### config.mk
export PLATFORM = asap7
export DESIGN_NAME = sync_link_ctrl_flat
export DESIGN_NICKNAME = d
export VERILOG_FILES = /design/src/rtl/sync_link_if.sv /design/src/rtl/sync_link_ctrl.sv /design/src/flat_wrapper.sv
export SDC_FILE = /design/constraint.sdc
export NUM_CORES = 1
export LEC_CHECK = 0
export BUFFER_PORTS_ARGS = -buffer_cell BUFx2_ASAP7_75t_R
export CAP_MARGIN = 20
export CORE_MARGIN = 1
export CORE_UTILIZATION = 32
export CORNER = BC
export CTS_CLUSTER_SIZE = 10
export DETAILED_ROUTE_END_ITERATION = 6
export PLACE_DENSITY = 0.49
export SETUP_SLACK_MARGIN = 5.0
export SLEW_MARGIN = 20
export SYNTH_ARGS = -nofsm -noshare
export SYNTH_HDL_FRONTEND = slang
export SYNTH_SLANG_ARGS = --single-unit
### constraint.sdc
# times in ps, capacitances in fF
create_clock -name sync_clk -period 200 [get_ports sync_clk]
set_input_delay 40 -clock sync_clk [delete_from_list [all_inputs] [get_ports sync_clk]]
set_output_delay 40 -clock sync_clk [all_outputs]
set_load 3 [all_outputs]
### src/rtl/sync_link_if.sv
// Signal bundle between the link controller, management and the synchronizer.
// lost_sync_count is present only when SYNC_LINK_CTRL_STATS_EN is defined.
interface sync_link_if #(
  parameter int RETRY_W = 4
);
  logic               link_enable;
  logic               code_sync_status;
  logic               sync_rst_n;
  logic               link_up;
  logic               link_fail;
  logic [RETRY_W-1:0] retry_count;
  logic [2:0]         state;
`ifdef SYNC_LINK_CTRL_STATS_EN
  logic [7:0]         lost_sync_count;
`endif

  modport master (
    input  link_enable,
    input  code_sync_status,
`ifdef SYNC_LINK_CTRL_STATS_EN
    output lost_sync_count,
`endif
    output sync_rst_n,
    output link_up,
    output link_fail,
    output retry_count,
    output state
  );

  modport slave (
    output link_enable,
    output code_sync_status,
`ifdef SYNC_LINK_CTRL_STATS_EN
    input  lost_sync_count,
`endif
    input  sync_rst_n,
    input  link_up,
    input  link_fail,
    input  retry_count,
    input  state
  );
endinterface

### src/rtl/sync_link_ctrl.sv
// Link bring-up controller: resets and times the code-group synchronizer.
// Optional loss statistics via the SYNC_LINK_CTRL_STATS_EN macro.
module sync_link_ctrl #(
  parameter int RST_CYCLES     = 4,
  parameter int TIMEOUT_CYCLES = 64,
  parameter int STABLE_CYCLES  = 8,
  parameter int MAX_RETRIES    = 3,
  parameter int CNT_W          = 8,
  parameter int RETRY_W        = 4
) (
  input  logic        sync_clk,
  input  logic        mr_main_reset,
  sync_link_if.master lnk
);

  typedef enum logic [2:0] {
    S_IDLE  = 3'd0,
    S_RESET = 3'd1,
    S_WAIT  = 3'd2,
    S_QUAL  = 3'd3,
    S_UP    = 3'd4,
    S_FAIL  = 3'd5
  } state_t;

  localparam logic [CNT_W-1:0] L_RST_END =
    CNT_W'(RST_CYCLES - 1);
  localparam logic [CNT_W-1:0] L_TO_END =
    CNT_W'(TIMEOUT_CYCLES - 1);
  localparam logic [CNT_W-1:0] L_STABLE =
    CNT_W'(STABLE_CYCLES);
  localparam logic [RETRY_W-1:0] L_MAX_RT =
    RETRY_W'(MAX_RETRIES);

  state_t             r_state;
  state_t             w_state_nx;
  logic [CNT_W-1:0]   r_timer;
  logic [CNT_W-1:0]   w_timer_nx;
  logic [RETRY_W-1:0] r_retry;
  logic [RETRY_W-1:0] w_retry_nx;
  logic               r_rst_n;
  logic               r_up;
  logic               r_fail;
  logic               w_rst_n_nx;
  logic               w_up_nx;
  logic               w_fail_nx;
  logic               w_cs;

  assign w_cs = lnk.code_sync_status;

  always_ff @(posedge sync_clk) begin
    if (mr_main_reset) begin
      r_state <= S_IDLE;
      r_timer <= '0;
      r_retry <= '0;
      r_rst_n <= 1'b0;
      r_up    <= 1'b0;
      r_fail  <= 1'b0;
    end else begin
      r_state <= w_state_nx;
      r_timer <= w_timer_nx;
      r_retry <= w_retry_nx;
      r_rst_n <= w_rst_n_nx;
      r_up    <= w_up_nx;
      r_fail  <= w_fail_nx;
    end
  end

  always_comb begin
    w_state_nx = r_state;
    w_timer_nx = r_timer;
    w_retry_nx = r_retry;
    if (!lnk.link_enable) begin
      w_state_nx = S_IDLE;
      w_timer_nx = '0;
      w_retry_nx = '0;
    end else begin
      unique case (r_state)
        S_IDLE: begin
          w_state_nx = S_RESET;
          w_timer_nx = '0;
        end
        S_RESET: begin
          if (r_timer >= L_RST_END) begin
            w_state_nx = S_WAIT;
            w_timer_nx = '0;
          end else begin
            w_timer_nx = r_timer + 1'b1;
          end
        end
        S_WAIT: begin
          if (w_cs) begin
            w_state_nx = S_QUAL;
            w_timer_nx = '0;
          end else if (r_timer >= L_TO_END) begin
            w_timer_nx = '0;
            if (r_retry < L_MAX_RT) begin
              w_retry_nx = r_retry + 1'b1;
              w_state_nx = S_RESET;
            end else begin
              w_state_nx = S_FAIL;
            end
          end else begin
            w_timer_nx = r_timer + 1'b1;
          end
        end
        S_QUAL: begin
          // Drop-out returns to hunting without spending a retry.
          if (!w_cs) begin
            w_state_nx = S_WAIT;
            w_timer_nx = '0;
          end else if (r_timer >= L_STABLE) begin
            w_state_nx = S_UP;
            w_timer_nx = '0;
            w_retry_nx = '0;
          end else begin
            w_timer_nx = r_timer + 1'b1;
          end
        end
        S_UP: begin
          w_retry_nx = '0;
          if (!w_cs) begin
            w_state_nx = S_WAIT;
            w_timer_nx = '0;
          end
        end
        S_FAIL: begin
          w_timer_nx = '0;
        end
        default: begin
          w_state_nx = S_IDLE;
          w_timer_nx = '0;
          w_retry_nx = '0;
        end
      endcase
    end
  end

  // Outputs are decoded from the next state so they register with it.
  always_comb begin
    w_rst_n_nx = 1'b0;
    w_up_nx    = 1'b0;
    w_fail_nx  = 1'b0;
    unique case (w_state_nx)
      S_WAIT:  w_rst_n_nx = 1'b1;
      S_QUAL:  w_rst_n_nx = 1'b1;
      S_UP: begin
        w_rst_n_nx = 1'b1;
        w_up_nx    = 1'b1;
      end
      S_FAIL:  w_fail_nx  = 1'b1;
      default: w_rst_n_nx = 1'b0;
    endcase
  end

  assign lnk.sync_rst_n  = r_rst_n;
  assign lnk.link_up     = r_up;
  assign lnk.link_fail   = r_fail;
  assign lnk.retry_count = r_retry;
  assign lnk.state       = r_state;

`ifdef SYNC_LINK_CTRL_STATS_EN
  logic [7:0] r_lost;
  logic       w_lost_ev;

  assign w_lost_ev = (r_state == S_UP) &&
                     (w_state_nx == S_WAIT);

  always_ff @(posedge sync_clk) begin
    if (mr_main_reset) begin
      r_lost <= '0;
    end else if (w_lost_ev && (r_lost != 8'hFF)) begin
      r_lost <= r_lost + 8'd1;
    end
  end

  assign lnk.lost_sync_count = r_lost;
`endif

endmodule
### src/flat_wrapper.sv
// flat-port wrapper written by rule: the top's interface ports become plain ports
module sync_link_ctrl_flat 
#(
  parameter int RST_CYCLES     = 4,
  parameter int TIMEOUT_CYCLES = 64,
  parameter int STABLE_CYCLES  = 8,
  parameter int MAX_RETRIES    = 3,
  parameter int CNT_W          = 8,
  parameter int RETRY_W        = 4
)
  (sync_clk, mr_main_reset, lnk_link_enable, lnk_code_sync_status, lnk_sync_rst_n, lnk_link_up, lnk_link_fail, lnk_retry_count, lnk_state);
  sync_link_if #(.RETRY_W(RETRY_W)) lnk_i ();
  input  logic sync_clk;
  input  logic mr_main_reset;
  input wire logic [$bits(lnk_i.link_enable)-1:0] lnk_link_enable;
  input wire logic [$bits(lnk_i.code_sync_status)-1:0] lnk_code_sync_status;
  output wire logic [$bits(lnk_i.sync_rst_n)-1:0] lnk_sync_rst_n;
  output wire logic [$bits(lnk_i.link_up)-1:0] lnk_link_up;
  output wire logic [$bits(lnk_i.link_fail)-1:0] lnk_link_fail;
  output wire logic [$bits(lnk_i.retry_count)-1:0] lnk_retry_count;
  output wire logic [$bits(lnk_i.state)-1:0] lnk_state;
  assign lnk_i.link_enable = lnk_link_enable;
  assign lnk_i.code_sync_status = lnk_code_sync_status;
  assign lnk_sync_rst_n = lnk_i.sync_rst_n;
  assign lnk_link_up = lnk_i.link_up;
  assign lnk_link_fail = lnk_i.link_fail;
  assign lnk_retry_count = lnk_i.retry_count;
  assign lnk_state = lnk_i.state;
  sync_link_ctrl #(.RST_CYCLES(RST_CYCLES), .TIMEOUT_CYCLES(TIMEOUT_CYCLES), .STABLE_CYCLES(STABLE_CYCLES), .MAX_RETRIES(MAX_RETRIES), .CNT_W(CNT_W), .RETRY_W(RETRY_W)) u_core (.sync_clk(sync_clk), .mr_main_reset(mr_main_reset), .lnk(lnk_i));
endmodule
==> results.toml, run 1 <==
[status]
status = "complete, no violations"

[synthesis]
syn_nets = 116
synth_top_cell_area_share = 0.344
synth_adder_area_share = 0
syn_inst = 112
synth-async-reset-ratio = 0
ys_seq_elements = 16
yosys.area.top_type = "DFFHQNx1"
syn_avg_cell_area_um2 = 0.121
synthTopCellsByCount = "19 x AND3x1, 16 x DFFHQNx1, 13 x INVx1, 8 x AND2x2, 7 x AO21x1"
syn_area_um2 = 13.6
synthFlopType = "DFFHQNx1"
synth-xor-area-share = 0.0236
synth_comb_area_leader = "simple AND/OR/NAND/NOR gates"
yosysUniqueCellTypes = 25
yosysMostFrequentCell = "AND3x1"
ys_warn_count = 1
synth-simple-area-share = 0.317
ys_seq_area_frac = 0.344
netlist_top_cells_area = "DFFHQNx1 34%, AND3x1 12%, AND2x2 5.2%"
synth_compound_area_frac = 0.242

[timing]
relSlewSlack = 0.823
fin_tns_setup_ps = 0
finalCriticalPeriod_ps = 181
rsz0062_at_grt = "false"
setup_violations = 0
hold_slack_ps = 43.6
setup_ws_ps = 18.5
tightest_slew_ps = 56.6
post-route-period-util = 0.907
hold_viol = 0
fmax_mhz = 5510
clock_skew_ps = 2.42
slew_violations = 0

[flow_run]
cap_viol_max_count = 0

[finish]
seq_area_um2 = 4.67
fillCellCount = 225
final_layout_size_suffix_gt1_frac = 0.382
n_antenna_cell = 0
design_area_um2 = 16.4
final_nets = 136
multiInputGateArea_um2 = 7.90
area_growth_syn_to_layout_pct = 20.6
fin_util = 0.407

[grt]
grt_start_max_net_pins = 11
grt_pass1_wl_um = 420
grt_pass1_vias = 981
grt_overflow_total = 0
track_usage = 0.0481

[floorplan]
start_util = 0.337
fp-row-count = 23
coreArea_um2 = 40.2
die_y_um = 8.51
ios = 14
die_w_um = 8.51
die-area_um2 = 72.5

[place]
place_worst_setup_slack_ps = 17.4
hpwl_um = 206
gp_congestion = 0.459
io_buffers = 13
dpl_cell_area_um2 = 16.0

[drt]
drc = 0
wl_per_cell_um = 1.46
final_antenna_net_count = 0
vias_per_cell = 5.76
drt_pass1_iterations = 2
vias = 1020
wl_um = 259
drt_iter0_markers = 14

[cts]
cts.sinks = 16
cts_buffer_depth = 2
cts.reportedPaths.clkPinSlew_ps = 22
htreeDepth = 1
cts_setup_buffers = 0
ctsHoldBuffers = 0
cts_resized = 0
clock_latency_ps = 33
root_buffer = "BUFx2"
cts_tree = "done"
cts_buffers = 3

[setup_path]
worst_setup_path_end_kind = "output pin"
rr_startpoint = "u_core.lnk.state[2]$_SDFF_PP0_"
path_class = "reg2out"
crit_chain = "INVx2, BUFx2"
critPathMaxStageDelay_ps = 62
r2r_slack_ps = 21
cpMaxStageDelayCell = "DFFHQNx1"
cp-startpoint = "u_core.lnk.state[2]$_SDFF_PP0_"
reg2reg_depth = 5
cp_data_arrival_time_ps = 142
worstPathRequired_ps = 160
crit_family = "flip-flops"
reg2reg_to = "u_core.r_timer[5]$_SDFFE_PP0P_"
crit_buf_inv = 2
cp-start-kind = "flip-flop"
cp_max_fo = 9

[power]
p_int_mw = 0.159
netSwitchingPower_mw = 0.0503
power_frac_clock = 0.351
powerDensity_nw_per_um2 = 12800
vdd_drop_max_uv = 3460
p_comb_frac = 0.070
p_seq_frac = 0.580
p_sw_frac = 0.241
total_leakage_power_nw = 10.9

[min_path]
holdCritStartpoint = "lnk_link_enable"
worstHoldPathType = "in2reg"
min_to = "u_core.lnk.retry_count[2]$_SDFFE_PP0P_"
hold_depth = 3
worst reg2reg max path: stages (launching register included):
cell and delay [ps]:
DFFHQNx1 62, INVx2 23, AO31x2 20, OA221x2 28, OR2x2 20, OA211x2 27
registers in the layout (all words and copies together) (netlist names):
name / count
u_core.lnk.link_fail: 1
u_core.lnk.link_up: 1
u_core.lnk.retry_count: 4
u_core.lnk.state: 3
u_core.lnk.sync_rst_n: 1
u_core.r_timer: 6
cell type report:
class | count | area share
Clock buffer | 4 | 0.0205
Timing Repair Buffer | 18 | 0.0846
Tap cell | 46 | 0.0819
Inverter | 16 | 0.0454
Multi-Input combinational cell | 77 | 0.483
Sequential cell | 16 | 0.285
layout by cell type, fill, tap and decap left out:
cell,count
BUFx3,5
OR3x1,4
NOR2x1,5
OAI22x1,1
AO32x1,1
OR4x1,2
AND5x1,2
OA31x2,1
AOI21x1,2
AO31x2,1
INVx2,3
AOI211x1,1
AND4x1,1
AND3x1,19
AO21x1,7
DFFHQNx1,16
BUFx2,16
BUFx4f,1
OA21x2,6
OA221x2,1
XOR2x2,2
AND2x2,8
NAND2x1,4
OR2x2,3
OAI21x1,3
OA211x2,3
INVx1,13
cell families (layout without fill, tap and decap cells):
family	Yosys count	after routing
compound gates	27	27
buf+inv	19	38
xor+xnor	2	2
flops	16	16
simple gates	48	48
metal layers:
metal	up-vias	share of wire	wire, um	track usage
M1	427	-	-	-
M2	541	0.38	99	0.0930
M3	42	0.51	132	0.106
M4	10	0.077	20	0.0220
M5	0	0.027	7	0.0106
M6	0	0	0	0
M7	-	0	0	0
power groups by stage:
stage / Sequential (mW) / Clock [mW] / Combinational (mW)
final: 0.121 / 0.0733 / 0.0145
after global routing: 0.121 / 0.0793 / 0.0152
after CTS: 0.121 / 0.0752 / 0.0147
after detailed placement: 0.126 / 0 / 0.0146
after global placement: 0.126 / 0 / 0.0147
after floorplan: 0.126 / 0 / 0.0109
how the worst max path moves through the flow:
| stage | end | depth (start not counted) | slack, ps |
|---|---|---|---|
| 6_report | lnk_state[2] | 2 | 19 |
| 5_1_grt | lnk_state[2] | 2 | 13 |
| 4_1_cts | lnk_state[2] | 2 | 19 |
| 3_5_place_dp | u_core.r_timer[5]$_SDFFE_PP0P_ | 5 | 17 |
| 3_3_place_gp | u_core.r_timer[5]$_SDFFE_PP0P_ | 5 | 18 |
| 2_1_floorplan | u_core.r_timer[5]$_SDFFE_PP0P_ | 5 | 12 |
through the flow:
stage               total power [mW]  cells
floorplan                      0.136    112
global placement               0.141    173
detailed placement             0.141    173
CTS                            0.211    177
global route                   0.216    177
finish                         0.209    177
Note: power is estimated with default switching activity, not from simulation.
==> run 2: changes to the inputs <==
--- a/config.mk
+++ b/config.mk
@@ -5,14 +5,15 @@
 export SDC_FILE = /design/constraint.sdc
 export NUM_CORES = 1
 export LEC_CHECK = 0
-export BUFFER_PORTS_ARGS = -buffer_cell BUFx2_ASAP7_75t_R
 export CAP_MARGIN = 20
 export CORE_MARGIN = 1
-export CORE_UTILIZATION = 32
+export CORE_UTILIZATION = 60
 export CORNER = BC
 export CTS_CLUSTER_SIZE = 10
 export DETAILED_ROUTE_END_ITERATION = 6
-export PLACE_DENSITY = 0.49
+export DONT_BUFFER_PORTS = 1
+export GPL_ROUTABILITY_DRIVEN = 0
+export PLACE_DENSITY = 0.76
 export SETUP_SLACK_MARGIN = 5.0
 export SLEW_MARGIN = 20
 export SYNTH_ARGS = -nofsm -noshare
==> run 2 against run 1 <==
Net effect: clock skew up 0.16 ps; sequential power about the same; cell count down 12%; maximum frequency down 1.4%; critical path type is now reg2reg.
==> results.toml, run 2 (synthesized netlist as in run 1, its figures left out) <==
[min_path]
worstHoldPathType = "in2reg"

[cts]
cts_resized = 0
clock_latency_ps = 33
cts_buffers = 3
cts_setup_buffers = 0
cts.reportedPaths.clkPinSlew_ps = 21
htreeDepth = 1
ctsHoldBuffers = 0
cts_buffer_depth = 2
cts.sinks = 16
cts_tree = "done"
root_buffer = "BUFx2"

[timing]
clock_skew_ps = 2.58
slew_violations = 0
fin_tns_setup_ps = 0
finalCriticalPeriod_ps = 184
fmax_mhz = 5430
hold_viol = 0
setup_violations = 0
relSlewSlack = 0.854
setup_ws_ps = 16.0
tightest_slew_ps = 46.8
post-route-period-util = 0.920
rsz0062_at_grt = "false"

[finish]
layout_common_cells = "19 x AND3x1, 16 x DFFHQNx1, 13 x INVx1"
fin_util = 0.711
n_antenna_cell = 0
final_nets = 126
top_register = "u_core.r_timer"
fillCellCount = 118
area_growth_syn_to_layout_pct = 13.0
final_common_cell = "AND3x1"
largest_reg_flops = 6
design_area_um2 = 15.3
final_layout_size_suffix_gt1_frac = 0.331

[floorplan]
die_y_um = 6.76
ios = 14
die-area_um2 = 45.6
die_w_um = 6.76
coreArea_um2 = 21.6
start_util = 0.629
fp-row-count = 17

[drt]
drc = 0
vias_per_cell = 6.50
wl_um = 236
drt_pass1_iterations = 3
final_antenna_net_count = 0
vias = 1008
drt_iter0_markers = 18
wl_per_cell_um = 1.52

[grt]
grt_start_max_net_pins = 11
track_usage = 0.0698
grt_pass1_vias = 890
grt_pass1_wl_um = 396
grt_overflow_total = 0

[setup_path]
worstPathRequired_ps = 225
cp_max_fo = 6
cp_data_arrival_time_ps = 209
cp-start-kind = "flip-flop"
worst_setup_path_end_kind = "flip-flop"
path_class = "reg2reg"

[place]
io_buffers = 0
hpwl_um = 187
dpl_cell_area_um2 = 15.0
place_worst_setup_slack_ps = 15.3

[power]
power_frac_clock = 0.351
vdd_drop_max_uv = 5080
total_leakage_power_nw = 10.5
powerDensity_nw_per_um2 = 13400
fin_total_pwr_mw = 0.205
p_comb_frac = 0.058
p_seq_frac = 0.591
p_int_mw = 0.157
p_sw_frac = 0.233
netSwitchingPower_mw = 0.0478

[flow_run]
cap_viol_max_count = 0

[status]
status = "complete, no violations"
## run 2: power by group through the flow
stage | Combinational (mW) | Clock [mW] | Sequential (mW)
2_1_floorplan | 0.0109 | 0 | 0.126
3_3_place_gp | 0.0118 | 0 | 0.126
3_5_place_dp | 0.0117 | 0 | 0.126
4_1_cts | 0.0118 | 0.0724 | 0.121
5_1_grt | 0.0123 | 0.0758 | 0.121
6_report | 0.0119 | 0.0721 | 0.121
## run 2: through the flow
step | cells | hold WS [ps]
5_1_grt | 155 | 29.1
6_report | 155 | 30.4
3_5_place_dp | 151 | 48.3
2_1_floorplan | 112 | 46.3
4_1_cts | 155 | 29.7
3_3_place_gp | 151 | 47.6
## run 2: final cells by class
cell class	instances	area [um2]	area share
timing repair buffer	8	0.700	0.0456
tap	34	0.991	0.0646
sequential	16	4.67	0.304
inverter	16	0.744	0.0485
multi-input combinational	77	7.90	0.515
clock buffer	4	0.335	0.0219
## run 2: worst paths after layout
path / cells after the start / from / slack, ps / endpoint
worst max-delay path: 5 / u_core.lnk.state[0]$_SDFF_PP0_ / 16 / u_core.lnk.sync_rst_n$_SDFF_PP0_
worst min-delay path: 2 / lnk_link_enable / 30 / u_core.lnk.retry_count[3]$_SDFFE_PP0P_
worst max register to register: 5 / u_core.lnk.state[0]$_SDFF_PP0_ / 16 / u_core.lnk.sync_rst_n$_SDFF_PP0_
worst min register to register: 2 / u_core.r_timer[3]$_SDFFE_PP0P_ / 49 / u_core.r_timer[3]$_SDFFE_PP0P_
## run 2: critical path, stage by stage (launching register included)
cell and delay [ps]:
DFFHQNx1 57, BUFx3 22, AND3x1 32, AO21x1 24
OA31x2 28, AO21x1 12
## run 2: metal layers
metal	GRT usage	vias up	share of wire	wire, um
M7	0	-	0	0
M6	0	0	0	0
M5	0.0197	0	0.030	7
M4	0.0279	9	0.097	23
M3	0.123	64	0.44	103
M2	0.172	528	0.43	102
M1	-	407	-	-
==> run 3: changes to the inputs <==
==> constraint.sdc (replaced) <==
# times in ps, capacitances in fF
create_clock -name sync_clk -period 200 [get_ports sync_clk]
set_input_delay 10 -clock sync_clk [delete_from_list [all_inputs] [get_ports sync_clk]]
set_output_delay 10 -clock sync_clk [all_outputs]
set_load 3 [all_outputs]
==> run 3 against run 2 <==
Net effect: combinational power rose by 3%; sequential share of layout area fell by 0.14 points; die area did not move; first-iteration DRC count fell by 11%; routed wire length rose by 0.42%; critical endpoint unchanged; largest cell class unchanged.
==> results.toml, run 3 (synthesized netlist as in run 1, its figures left out) <==
[cts]
cts_tree = "done"
cts.sinks = 16
cts_setup_buffers = 0
cts_resized = 0
root_buffer = "BUFx2"
clock_latency_ps = 33
cts.reportedPaths.clkPinSlew_ps = 21
htreeDepth = 1
cts_buffers = 3
cts_buffer_depth = 2

[place]
place_worst_setup_slack_ps = 15.3
hpwl_um = 187
io_buffers = 0
placed_cells = 151

[timing]
tightest_slew_ps = 46.5
fmax_mhz = 5420
clock_skew_ps = 2.58
slew_violations = 0
fin_tns_setup_ps = 0
setup_ws_ps = 15.6
hold_viol = 0
rsz0062_at_grt = "false"
relSlewSlack = 0.855
post-route-period-util = 0.922
setup_violations = 0
finalCriticalPeriod_ps = 184

[finish]
final_layout_size_suffix_gt1_frac = 0.336
final_common_cell = "AND3x1"
fin_cells = 156
largest_reg_flops = 6
top_register = "u_core.r_timer"
fillCellCount = 118
fin_util = 0.715
final_nets = 127
n_antenna_cell = 0
area_growth_syn_to_layout_pct = 13.5
layout_common_cells = "19 x AND3x1, 16 x DFFHQNx1, 13 x INVx1"

[floorplan]
coreArea_um2 = 21.6
die-area_um2 = 45.6
ios = 14
start_util = 0.629
die_y_um = 6.76
fp-row-count = 17
die_w_um = 6.76

[drt]
final_antenna_net_count = 0
drc = 0
wl_um = 237
wl_per_cell_um = 1.52
drt_pass1_iterations = 3
drt_iter0_markers = 16
vias_per_cell = 6.47
vias = 1010

[power]
total_leakage_power_nw = 10.5
vdd_drop_max_uv = 5090
powerDensity_nw_per_um2 = 13300

[setup_path]
cp_data_arrival_time_ps = 210
cp-start-kind = "flip-flop"
worstPathRequired_ps = 225
worst_setup_path_end_kind = "flip-flop"
cp_max_fo = 6
path_class = "reg2reg"

[grt]
grt_pass1_wl_um = 399
grt_overflow_total = 0
grt_start_max_net_pins = 11
grt_pass1_vias = 900
track_usage = 0.0705

[status]
status = "complete, no violations"

[flow_run]
cap_viol_max_count = 0

[min_path]
worstHoldPathType = "in2reg"
[run 3: cell type report]
class | count | area [um2] | share of cell area
Multi-Input combinational cell | 77 | 7.90 | 0.513
Sequential cell | 16 | 4.67 | 0.303
Tap cell | 34 | 0.991 | 0.0643
Timing Repair Buffer | 9 | 0.773 | 0.0501
Inverter | 16 | 0.744 | 0.0482
Clock buffer | 4 | 0.335 | 0.0218
[run 3: what timing repair did]
action,CTS,global route
endpoints found under the setup margin,0,0
hold endpoints to repair,2,0
hold buffers,1,0
[run 3: power breakdown]
group          internal [mW]  switching, mW  total, mW
clock                 0.0323         0.0395     0.0719
sequential             0.120        0.00107      0.121
combinational        0.00521        0.00713     0.0123
[run 3: critical path: stages (launching register included)]
cell and delay (ps):
DFFHQNx1 57, BUFx3 22, AND3x1 32, AO21x1 25, OA31x2 28, AO21x1 12
[run 3: through the flow]
| stage | power (mW) | hold slack, ps | cell area [um2] |
|---|---|---|---|
| global route | 0.210 | 3.91 | 15.4 |
| finish | 0.205 | 5.00 | 15.4 |
| CTS | 0.206 | 4.32 | 15.4 |
| global placement | 0.138 | 37.2 | 15.0 |
| floorplan | 0.136 | 33.2 | 13.6 |
| detailed placement | 0.138 | 36.9 | 15.0 |
[run 3: path summary, 6_finish.rpt]
kind                                  start                                     end  slack [ps]  depth (start not counted)
max          u_core.lnk.state[0]$_SDFF_PP0_        u_core.lnk.sync_rst_n$_SDFF_PP0_          16                          5
min                           mr_main_reset  u_core.lnk.retry_count[3]$_SDFFE_PP0P_           5                          3
max reg2reg  u_core.lnk.state[0]$_SDFF_PP0_        u_core.lnk.sync_rst_n$_SDFF_PP0_          16                          5
min reg2reg  u_core.r_timer[3]$_SDFFE_PP0P_          u_core.r_timer[3]$_SDFFE_PP0P_          49                          2
[run 3: metal layers]
layer	vias up	part of all wire	wire, um	track usage
M7	-	0	0	0
M6	0	0	0	0
M5	0	0.030	7	0.0197
M4	9	0.089	21	0.0279
M3	61	0.44	104	0.126
M2	531	0.43	103	0.172
M1	409	-	-	-
